File: src/rtl/load_unit.sv
`default_nettype none
// load_unit: MIPS-style load formatter (LB/LH/LW/LBU/LHU/LWL/LWR) issuing one memory read per request.
// Define LOAD_UNIT_ALIGN_TRAP_EN to trap misaligned LH/LHU/LW loads instead of silently aligning them.
module load_unit #(
   parameter int BYTE_SWAP  = 1,
   parameter int ADDR_WIDTH = 32
) (
   input  logic                  clk,
   input  logic                  reset,
   input  logic                  start,
   input  logic [2:0]            op,
   input  logic [ADDR_WIDTH-1:0] addr,
   input  logic [31:0]           rt_in,
   output logic                  busy,
   output logic                  done,
   output logic [31:0]           result,
   output logic                  addr_err,
   output logic [ADDR_WIDTH-1:0] mem_address,
   output logic                  mem_read,
   output logic [3:0]            mem_byteenable,
   input  logic                  mem_waitrequest,
   input  logic [31:0]           mem_readdata
);

   localparam logic [2:0] OP_LB  = 3'b000;
   localparam logic [2:0] OP_LH  = 3'b001;
   localparam logic [2:0] OP_LWL = 3'b010;
   localparam logic [2:0] OP_LW  = 3'b011;
   localparam logic [2:0] OP_LBU = 3'b100;
   localparam logic [2:0] OP_LHU = 3'b101;
   localparam logic [2:0] OP_LWR = 3'b110;
   localparam logic [2:0] OP_LW2 = 3'b111;

   typedef enum logic [1:0] {
      IDLE = 2'd0,
      REQ  = 2'd1,
      DONE = 2'd2,
      ERR  = 2'd3
   } state_t;

   state_t                  state_q, state_d;
   logic [2:0]              op_q, op_d;
   logic [ADDR_WIDTH-1:0]   addr_q, addr_d;
   logic [31:0]             rt_q, rt_d;
   logic [31:0]             result_q, result_d;

   logic                    in_half, in_word, trap;
   logic [ADDR_WIDTH-1:0]   addr_fix;
   logic [31:0]             word_w, load_val;
   logic [1:0]              k;
   logic [4:0]              sh_l, sh_r;
   logic [7:0]              byte_v;
   logic [15:0]             half_v;
   logic [3:0]              be;

   // Low address bits that would make the access misaligned are cleared at capture time.
   always_comb begin
      in_half  = (op == OP_LH) || (op == OP_LHU);
      in_word  = (op == OP_LW) || (op == OP_LW2);
      addr_fix = addr;
      if (in_word) begin
         addr_fix[1:0] = 2'b00;
      end else if (in_half) begin
         addr_fix[0] = 1'b0;
      end
   end

`ifdef LOAD_UNIT_ALIGN_TRAP_EN
   assign trap = (in_half && addr[0]) || (in_word && (addr[1:0] != 2'b00));
`else
   assign trap = 1'b0;
`endif

   always_comb begin
      word_w = (BYTE_SWAP != 0)
             ? {mem_readdata[7:0], mem_readdata[15:8], mem_readdata[23:16], mem_readdata[31:24]}
             : mem_readdata;
      k      = addr_q[1:0];
      sh_l   = {k, 3'b000};
      sh_r   = {2'd3 - k, 3'b000};
      byte_v = word_w[sh_r +: 8];
      half_v = k[1] ? word_w[15:0] : word_w[31:16];
      case (op_q)
         OP_LB:   load_val = {{24{byte_v[7]}}, byte_v};
         OP_LH:   load_val = {{16{half_v[15]}}, half_v};
         OP_LBU:  load_val = {24'd0, byte_v};
         OP_LHU:  load_val = {16'd0, half_v};
         OP_LWL:  load_val = (word_w << sh_l) | (rt_q & ((32'd1 << sh_l) - 32'd1));
         OP_LWR:  load_val = (word_w >> sh_r) | (rt_q & ~(32'hFFFF_FFFF >> sh_r));
         default: load_val = word_w;
      endcase
      case (op_q)
         OP_LB, OP_LBU: be = 4'b0001 << k;
         OP_LH, OP_LHU: be = k[1] ? 4'b1100 : 4'b0011;
         default:       be = 4'b1111;
      endcase
   end

   always_comb begin
      state_d  = state_q;
      op_d     = op_q;
      addr_d   = addr_q;
      rt_d     = rt_q;
      result_d = result_q;
      case (state_q)
         IDLE: begin
            if (start) begin
               op_d    = op;
               addr_d  = addr_fix;
               rt_d    = rt_in;
               state_d = trap ? ERR : REQ;
            end
         end
         REQ: begin
            if (!mem_waitrequest) begin
               result_d = load_val;
               state_d  = DONE;
            end
         end
         DONE:    state_d = IDLE;
         ERR:     state_d = IDLE;
         default: state_d = IDLE;
      endcase
   end

   always_ff @(posedge clk) begin
      if (reset) begin
         state_q  <= IDLE;
         op_q     <= 3'b000;
         addr_q   <= '0;
         rt_q     <= 32'd0;
         result_q <= 32'd0;
      end else begin
         state_q  <= state_d;
         op_q     <= op_d;
         addr_q   <= addr_d;
         rt_q     <= rt_d;
         result_q <= result_d;
      end
   end

   assign busy           = (state_q != IDLE);
   assign done           = (state_q == DONE) || (state_q == ERR);
   assign result         = result_q;
   assign mem_read       = (state_q == REQ);
   assign mem_address    = mem_read ? {addr_q[ADDR_WIDTH-1:2], 2'b00} : '0;
   assign mem_byteenable = mem_read ? be : 4'b0000;

`ifdef LOAD_UNIT_ALIGN_TRAP_EN
   assign addr_err = (state_q == ERR);
`else
   assign addr_err = 1'b0;
`endif

endmodule
`default_nettype wire

File: config.mk
export PLATFORM = ihp-sg13g2
export DESIGN_NAME = load_unit
export DESIGN_NICKNAME = d
export VERILOG_FILES = /design/src/rtl/load_unit.sv
export SDC_FILE = /design/constraint.sdc
export NUM_CORES = 1
export LEC_CHECK = 0
export ABC_AREA = 1
export BUFFER_PORTS_ARGS = -buffer_cell sg13g2_buf_2
export CORE_ASPECT_RATIO = 0.8
export CORE_MARGIN = 30
export CORE_UTILIZATION = 55
export CTS_CLUSTER_SIZE = 5
export DETAILED_ROUTE_END_ITERATION = 8
export MAX_ROUTING_LAYER = Metal4
export PLACE_DENSITY = 0.84
export REMOVE_ABC_BUFFERS = 1
export SYNTH_ARGS = -nofsm -noshare
export SYNTH_HDL_FRONTEND = slang
export SYNTH_SLANG_ARGS = --single-unit
File: constraint.sdc
create_clock -name clk -period 1.4 [get_ports clk]
set_input_delay 0.07 -clock clk [delete_from_list [all_inputs] [get_ports clk]]
set_output_delay 0.07 -clock clk [all_outputs]
set_load 0.01 [all_outputs]
# [Yosys cells after proc, flatten, opt, wreduce, memory -nomap -nowiden]
# Index checks and enable logic that the tools add are counted.
[totals] ff_bits=101 latch_bits=0 mem_bits_rw=0 rom_bits=0 input_bits=103 output_inout_bits=72 elab_cells=57 n_memories=0
[classes] add_sub_neg=2 multipliers=0 n_div=0 magnitude_cmp=0 n_eq_ne=14 n_shift=6 n_mux=12 n_bitwise=6 reduce_logical=12
[ops] cell="one-hot mux 32 bit (6 select lines)" n=1
[ops] cell="bitwise AND 32 bit" n=2
[ops] cell="bitwise OR 32 bit" n=2
[ops] cell="2-to-1 mux 32 bit" n=1
[ops] cell="inverter 32 bit" n=1
[ops] cell="variable part select 32 x 6 -> 8 bit" n=1
[ops] cell="<< shifter 1 x 5 -> 32 bit (first input constant)" n=1
[ops] cell="<< shifter 32 x 5 -> 32 bit" n=1
[ops] cell=">> shifter 32 x 5 -> 32 bit" n=1
[ops] cell=">> shifter 32 x 5 -> 32 bit (first input constant)" n=1
[ops] cell="subtractor 32 x 1 -> 32 bit (second input constant)" n=1
[ops] cell="2-to-1 mux 16 bit" n=1
[ops] cell="== test 3 bit (second input constant)" n=5
[ops] cell="2-to-1 mux 4 bit" n=2
[ops] cell="one-hot mux 4 bit (2 select lines)" n=1
[ops] cell="== test 3 x 1 -> 1 bit (second input constant)" n=2
[ops] cell="== test 3 x 2 -> 1 bit (second input constant)" n=2
[ops] cell="one-hot mux 2 bit (3 select lines)" n=1
[ops] cell="AND reduction 2 bit" n=3
[ops] cell="OR reduction 2 bit" n=3
[ops] cell="== test 2 bit (second input constant)" n=2
[ops] cell="2-to-1 mux 2 bit" n=2
[ops] cell="inequality test 2 bit (second input constant)" n=2
[ops] cell="<< shifter 1 x 2 -> 4 bit (first input constant)" n=1
[ops] cell="8 further kinds" n=12

# [Longest topological paths before layout]
# Gate-level depths: netlist of the first run.
[depth] depth_word=6 mapped_depth=11

# [Worst setup path before layout of the first run]
# No wires, ideal clock.
[synth_timing] path_type="reg2reg" start="register addr_q[0]" end="register result_q[27] (netlist: result[27])" arrival_time_ns=0.879 setup_slack_ns=0.402 path_stages_with_launch=11 path_buffers=3 period_less_slack_ns=0.998 cell_sequence="dfrbpq_1 buf_16 inv_8 nand2_2 nand3_1 nand3_1 buf_4 nand2_2 buf_8 nor2_2 nor2_1"
[synth_between] elab_chain_len=6
[synth_rtl] item="start, declared" line_no="43" source="logic [ADDR_WIDTH-1:0] addr_q, addr_d;"
[synth_rtl] item="start signal, assigned" line_no="136" source="addr_q <= addr_d;"
[synth_rtl] item="branches (longest 5 deep; another with subtractor 32 x 1 -> 32 bit)"
[synth_rtl] item="one-hot mux 32 bit (6 select lines) *" line_no="83" source="case (op_q)"
[synth_rtl] item="end signal, assigned" line_no="138" source="result_q <= result_d;"
[synth_rtl] item="end, declared" line_no="45" source="logic [31:0] result_q, result_d;"
# Every way passes the cells marked *.
# A chain may end at the register's enable or synchronous reset.

# [Worst setup path after layout of the first run]
[layout_timing] start="register addr_q[1]" end="output mem_byteenable[3]"
[layout_between] elab_chain_len=3
[layout_rtl] item="2-to-1 mux 4 bit or << shifter 1 x 2 -> 4 bit (tied branches)" line_no="94, 93"
[layout_rtl] item="one-hot mux 4 bit (2 select lines) *" line_no="92" source="case (op_q)"
[layout_rtl] item="2-to-1 mux 4 bit *" line_no="147" source="assign mem_byteenable = mem_read ? be : 4'b0000;"
[layout_rtl] item="end, declared" line_no="20" source="output logic [3:0] mem_byteenable,"
# Every way passes the cells marked *; elsewhere a longest branch is shown, timed or not.

==> impl_summary.log, run 1 <==
[metrics] Yosys top cell by area: dfrbpq_1
[metrics] post-route non-filler standard cell count: approximately 1,300
[metrics] critical path endpoint category: primary output
[metrics] largest net degree at the start of global routing: 17
[metrics] Detailed Routing Iterations Pass 1: 6
[metrics] length of routed Metal4 wiring: around 1800 um
[metrics] leading post-synthesis cells by cell area: dfrbpq_1, a21oi_1, nand2_1, o21ai_1, nand3_1
[metrics] synthesized cell area: roughly 11,000 sq um
[metrics] maximum level of the CTS H-tree: 4
[metrics] clock sink total: 101
[metrics] required time at the worst-slack endpoint: roughly 1.3 ns
[metrics] pins over their slew limit: 0
[metrics] Final Net Count: 1,383
[metrics] most used standard cells in the synthesized netlist: nand2_1, a21oi_1, o21ai_1, dfrbpq_1, nor2_1
[metrics] antenna diode count: 0
[metrics] Congestion Overflow GR: 0
[metrics] Hold Violations, Final: 0
[metrics] number of warnings reported in the yosys synthesis log: 1
[metrics] Area growth, synth to finish: 38.34%
[metrics] Period Utilization, post-route: 96.18%
[metrics] vias in the first global route: between 7,000 and 8,000
[metrics] violations in the final reports: max-fanout violations
[metrics] Critical Path Start Type: flop
[metrics] Metal3 WL: between 10,000 and 15,000 um
[metrics] final antenna-violating net count: 0
[metrics] DIE HEIGHT: ~190 um
[metrics] maximum VDD drop: between 10,000 and 15,000 uV
[metrics] number of buffers created by CTS: 17
[metrics] clock tree from TritonCTS: done
[metrics] Peak Freq: 742.7 MHz
[metrics] Port Buffers: ~170
[metrics] ratio of total power to cell area: about 500 nW/um^2
[metrics] number of instances in the synthesized netlist: slightly below 900
[metrics] post-detail-place hpwl: 26,030 um
[metrics] Post-Synthesis Mean Instance Area: roughly 13 sq um
[metrics] number of placed instances with taps included: around 1,200
[metrics] antenna violations before repair: 0
[metrics] post-detailed-routing wire length: 34,100 um
[metrics] dominant register cell in the synthesized netlist: dfrbpq_1
[metrics] Global Route Usage Sum: around 15%
[metrics] class of the tightest hold or removal check: in2reg
[metrics] starting density of the core: 55.43%
[metrics] DR WL/cell: 26.45 um
[metrics] pre-CTS setup slack: 0.07771 ns
[metrics] Least-Margin Pin Slew: around 0.32 ns
[metrics] Yosys top cell area share: 43.07%
[metrics] post-route DRC violation count: 0
[metrics] placer's final routability congestion estimate: a little under 0.7
[metrics] Iteration-0 DRC Markers: just under 600
[metrics] Metal2 routed wirelength after detailed routing: between 15,000 and 20,000 um
[metrics] number of ports placed on the die boundary: about 180
[metrics] leakage: 407.0 nW
[metrics] critical path start-end classification: reg2out
[metrics] final setup vio count: 0
[metrics] max-cap violation count: 0
[metrics] Core Rows: 34
[metrics] worst-case setup margin in the final layout: ~0.054 ns
[metrics] final worst clock skew: ~0.0044 ns
[metrics] Die Width: between 200 and 250 um
[metrics] data arrival at the endpoint of the critical path: about 1.3 ns
[metrics] Design Power: approximately 8.1 mW
[metrics] wire length of the first global-routing pass: 50,530 um
[metrics] latest clock arrival within the worst-skew pair: 0.30 ns
[metrics] post-layout minimum cycle time: 1.346 ns
[metrics] status: complete, but fails checks
[metrics] Seq/Total Area, Yosys: a little over two fifths
[metrics] die area: 41,940 sq um
[metrics] CTS clock-pin slew for the worst setup and hold paths: ~0.03 ns
[metrics] total via count after detailed routing: a little over 7,000
[metrics] filler cell count: about 970
[metrics] floorplan core area: slightly above 20,000 sq um
[metrics] number of register bits inferred by synthesis: slightly above 100
[metrics] Well-Tap Cells: 0
[metrics] max-fanout violation count: 1
[metrics] number of distinct standard cells referenced by the synthesized netlist: 27
[metrics] cell with the most instances after synthesis: nand2_1
[metrics] final total negative setup slack: 0 ns
[metrics] layout cell share with drive strength beyond 1: ~20%
[metrics] root buffer cell: buf_8
[metrics] remaining max-slew budget at the tightest pin: 87.14%
[metrics] largest driver fanout on the critical path: 7
[metrics] mean number of vias per cell: roughly 5.6
[metrics] deepest clock path buffer count: 2
[final cells by class]
class	instances	area, sq um	share of cell area (%)
Multi-Input combinational cell	614	5273	33.17
Sequential cell	101	4952	31.15
Timing Repair Buffer	349	3565	22.43
Tie cell	104	754.8	4.749
Clock buffer	17	749.3	4.715
Inverter	93	540.7	3.402
Clock inverter	11	59.88	0.3767
[worst max-delay path: stages (launching register included)]
cell      delay (ns)
dfrbpq_2        0.25
buf_2           0.15
nand2_2         0.07
buf_1           0.20
a21oi_1         0.17
buf_2           0.13
[power by group]
group / internal [mW] / total [mW] / switching (mW)
logic: 0.508 / 1.23 / 0.720
clock network: 1.73 / 2.63 / 0.892
registers: 4.17 / 4.25 / 0.0776
total: 6.41 / 8.10 / 1.69
[layout by cell type (no fill, tap or decap), drive strengths merged]
cell type	count
buf	300
nand2	156
a21oi	122
o21ai	111
nor2	105
inv	104
tiehi	101
dfrbpq	101
nand3	74
dlygate4sd3	66
nor2b	15
nor3	13
and2	7
and3	6
tielo	3
nand2b	2
a21o	1
a22oi	1
nand3b	1
[what timing repair did]
item,CTS,global route
setup buffers,1,5
gates cloned,0,0
resized for setup,3,1
endpoints found under the hold margin,66,0
pin swaps,0,1
endpoints found under the setup margin,4,15
hold buffers,66,0
[stage by stage]
step	util, %	area, sq um	hold slack (ns)
2_1_floorplan	-	11510	0.1227
3_3_place_gp	67.30	13950	0.2605
3_5_place_dp	67.30	13950	0.2574
4_1_cts	76.46	15850	0.0006835
5_1_grt	76.68	15890	0.001373
6_report	76.68	15890	0.007338
[cell families (layout without fill, tap and decap cells)]
logic type	count (synthesis)	after routing	share of synthesized area (%)
flip-flops	101	101	43.07
buffers and inverters	158	470	10.91
other	2	104	0.1263
AND/OR/NAND/NOR	379	379	27.29
AO/OA/AOI/OAI	235	235	18.60
[worst paths after layout]
kind	startpoint	depth (start not counted)	slack [ns]	to
min reg2reg	rt_q[7]	2	0.29	rt_q[7]
max reg2reg	op_q[0]	9	0.10	result[26]
max	addr_q[1]	5	0.05	mem_byteenable[3]
min	addr[1]	3	0.007	addr_q[1]
[state kept, by name, summed over array words and instances (netlist names)]
register  cells
op_q          3
rt_q         32
addr_q       32
state_q       2
result       32
[metal layers]
metal	vias to the layer above	GRT usage, %	share of wire (%)
Metal2	3190	26.74	52
Metal5	-	-	0
Metal4	0	0.1647	5.3
Metal1	3633	-	-
Metal3	337	16.59	43
Note: power is estimated with default switching activity, not from simulation.
==> run 2, diff against run 1 <==
- ABC_AREA: 1 -> not set
- PLACE_DENSITY: 0.84 -> 0.85
==> impl_summary.log, run 2 <==
[metrics] wire length of the first global-routing pass: between 50,000 and 60,000 um
[metrics] DR WL/cell: 29.69 um
[metrics] worst-case setup margin in the final layout: around 0.026 ns
[metrics] post-route DRC violation count: 0
[metrics] Hold Worst Slack: about 0.025 ns
[metrics] number of warnings reported in the yosys synthesis log: 1
[metrics] unrepaired setup endpoints after global routing: no
[metrics] violations in the final reports: max-fanout violations
[metrics] latest clock arrival within the worst-skew pair: 0.30 ns
[metrics] maximum level of the CTS H-tree: 4
[metrics] placer's final routability congestion estimate: 0.6849
[metrics] max-fanout violation count: 1
[metrics] final worst clock skew: slightly below 0.003 ns
[metrics] cell with the most instances after synthesis: nand2_1
[metrics] Yosys top cell by area: dfrbpq_1
[metrics] critical path start-end classification: reg2reg
[metrics] leakage: roughly 380 nW
[metrics] Post-Synthesis Mean Instance Area: between 15 and 20 sq um
[metrics] post-detailed-routing wire length: roughly 35,000 um
[metrics] Yosys top cell area share: between 40% and 50%
[metrics] die area: slightly above 40,000 sq um
[metrics] R2R depth: 7
[metrics] post-layout minimum cycle time: ~1.4 ns
[metrics] Detailed Routing Iterations Pass 1: 5
[metrics] starting density of the core: a little under three fifths
[metrics] final antenna-violating net count: 0
[metrics] most common cell after layout, fill and taps aside: buf_2
[metrics] cell-by-cell trace of the critical path: buf_4 -> buf_2 -> mux2_1 -> nand3_1 -> a21oi_1 -> nor3_1 -> a221oi_1
[metrics] Area growth, synth to finish: 41.05%
[metrics] Seq/Total Area, Yosys: approximately 44%
[metrics] Metal3 WL: 14,560 um
[metrics] number of instances in the synthesized netlist: 740
[metrics] Final Net Count: about 1,300
[metrics] class of the tightest hold or removal check: in2reg
[metrics] post-layout util: between 70% and 80%
[metrics] largest incremental delay on the critical path: about 0.26 ns
[metrics] area of the multi-input gates: roughly 5300 sq um
[metrics] antenna violations before repair: 0
[metrics] vias in the first global route: between 6,000 and 7,000
[metrics] number of ports placed on the die boundary: about 180
[metrics] Iteration-0 DRC Markers: between 500 and 600
[metrics] final total negative setup slack: 0 ns
[metrics] filler cell count: about 790
[metrics] Critical Path Start Type: flop
[metrics] largest net degree at the start of global routing: 17
[metrics] length of routed Metal4 wiring: about 2200 um
[metrics] final setup vio count: 0
[metrics] Global Route Usage Sum: 14.94%
[metrics] number of register bits inferred by synthesis: 101
[metrics] antenna diode count: 0
[metrics] Hold Violations, Final: 0
[metrics] number of distinct standard cells referenced by the synthesized netlist: 33
[metrics] launching element of the worst setup path: addr_q[0]
[metrics] ratio of total power to cell area: approximately 500 nW/um^2
[metrics] Die Width: 219.6 um
[metrics] data arrival at the endpoint of the critical path: 1.54 ns
[metrics] post-detail-place hpwl: 25,460 um
[metrics] pins over their slew limit: 0
[metrics] Least-Margin Pin Slew: 0.2880 ns
[metrics] leading post-synthesis cells by cell area: dfrbpq_1, nand2_1, a21oi_1, a221oi_1, and2_1
[metrics] standard cell with the maximum stage delay on the critical path: dfrbpq_1
[metrics] pre-CTS setup slack: just over 0.09 ns
[metrics] number of buffers created by CTS: 17
[metrics] clock sink total: about 100
[metrics] deepest clock path buffer count: 2
[metrics] floorplan core area: 19,820 sq um
[metrics] dominant register cell in the synthesized netlist: dfrbpq_1
[metrics] Congestion Overflow GR: 0
[metrics] Peak Freq: around 730 MHz
[metrics] mean number of vias per cell: around 6
[metrics] synthesized cell area: ~11,000 sq um
[metrics] commonest non-fill, non-tap cells in the layout: buf_2, nand2_1, dfrbpq_1, tiehi, buf_1
[metrics] total via count after detailed routing: approximately 7,000
[metrics] critical path endpoint category: flop
[metrics] source of the worst register-to-register timing path: addr_q[0]
[metrics] CTS clock-pin slew for the worst setup and hold paths: around 0.030 ns
[metrics] worst flop-to-flop path endpoint: result[16]
[metrics] reg-to-reg setup timing slack: 0.03 ns
[metrics] Well-Tap Cells: 0
[metrics] status: complete, but fails checks
[metrics] max-cap violation count: 0
[metrics] crit path to: result[16]
[metrics] remaining max-slew budget at the tightest pin: roughly 89%
[metrics] most used standard cells in the synthesized netlist: nand2_1, dfrbpq_1, a21oi_1, a221oi_1, and2_1
[metrics] Period Utilization, post-route: between 90% and 100%
[metrics] layout cell share with drive strength beyond 1: a little under a fifth
[metrics] maximum VDD drop: 7958 uV
[metrics] clock tree from TritonCTS: done
[metrics] Metal2 routed wirelength after detailed routing: about 18,000 um
[metrics] required time at the worst-slack endpoint: ~1.6 ns
[metrics] largest driver fanout on the critical path: 8
[metrics] root buffer cell: buf_8
[metrics] Port Buffers: ~170
[metrics] Core Rows: 33
[metrics] flip-flop and latch area: a little under 5000 sq um
[metrics] DIE HEIGHT: between 150 and 200 um
==> run 2: cell types whose count changed after synthesis, moves of 10 or more <==
cell	before	now
nor2_2	16	1
a21o_1	1	12
o21ai_1	111	24
nand3_1	74	33
inv_1	87	34
and2_1	7	46
mux2_1	0	21
a21oi_1	122	95
nor2b_1	15	5
nor2_1	89	18
a221oi_1	0	49
nor3_1	5	17
nand2_1	148	164
==> run 2: worst min-delay path by stage <==
stage / endpoint / from / slack (ns) / depth (start not counted)
5_1_grt: result[16] / mem_readdata[8] / 0.01 / 3
2_1_floorplan: addr_q[0] / reset / 0.12 / 1
3_5_place_dp: addr_q[20] / addr[20] / 0.24 / 3
3_3_place_gp: addr_q[17] / addr[17] / 0.24 / 3
4_1_cts: result[12] / mem_readdata[4] / 0.02 / 3
6_report: result[16] / mem_readdata[8] / 0.03 / 3
==> run 2: logic make-up after synthesis <==
| kind of cell | synth area share [%] |
|---|---|
| AOI/OAI and AO/OA | 18.47 |
| buffers and inverters | 8.663 |
| DFF | 44.16 |
| muxes | 6.121 |
| other | 0.1295 |
| and+or+nand+nor | 22.46 |
==> run 2: what timing repair did <==
item                                    4_1_cts  5_1_grt
hold buffers                                 82        0
setup buffers                                 0        4
resized for setup                             3        6
hold endpoints to repair                     82        0
endpoints found under the setup margin        8       13
==> run 2: final cells by class <==
type | count | share of cell area [%]
Clock buffer | 17 | 4.741
Clock inverter | 11 | 0.3788
Inverter | 35 | 1.217
Multi-Input combinational cell | 527 | 33.36
Sequential cell | 101 | 31.31
Tie cell | 104 | 4.776
Timing Repair Buffer | 370 | 24.22
==> run 2: stage by stage <==
stage	cells	total power, mW	area (sq um)
2_1_floorplan	767	4.628	11170
3_3_place_gp	1051	5.051	13590
3_5_place_dp	1051	5.074	13590
4_1_cts	1161	7.834	15750
5_1_grt	1165	8.075	15810
6_report	1165	7.873	15810
==> run 2: worst max-delay path: cells and delay by family (launching register included) <==
family / cells / cell delay (ns)
AND/OR/NAND/NOR: 2 / 0.23
AO/OA/AOI/OAI: 2 / 0.20
flip-flops: 1 / 0.26
multiplexers: 1 / 0.21
buffers and inverters: 2 / 0.33
==> run 2: power breakdown <==
part	switching, mW	total [mW]	internal [mW]
registers	0.0720	4.19	4.12
clock network	0.899	2.63	1.73
logic	0.563	1.05	0.485
==> run 2: routing by layer <==
layer	vias up	global-route usage (%)	share of wire, %
Metal1	3393	-	-
Metal2	3185	27.61	52
Metal3	389	16.56	42
Metal4	0	0.2393	6.3
Metal5	-	-	0
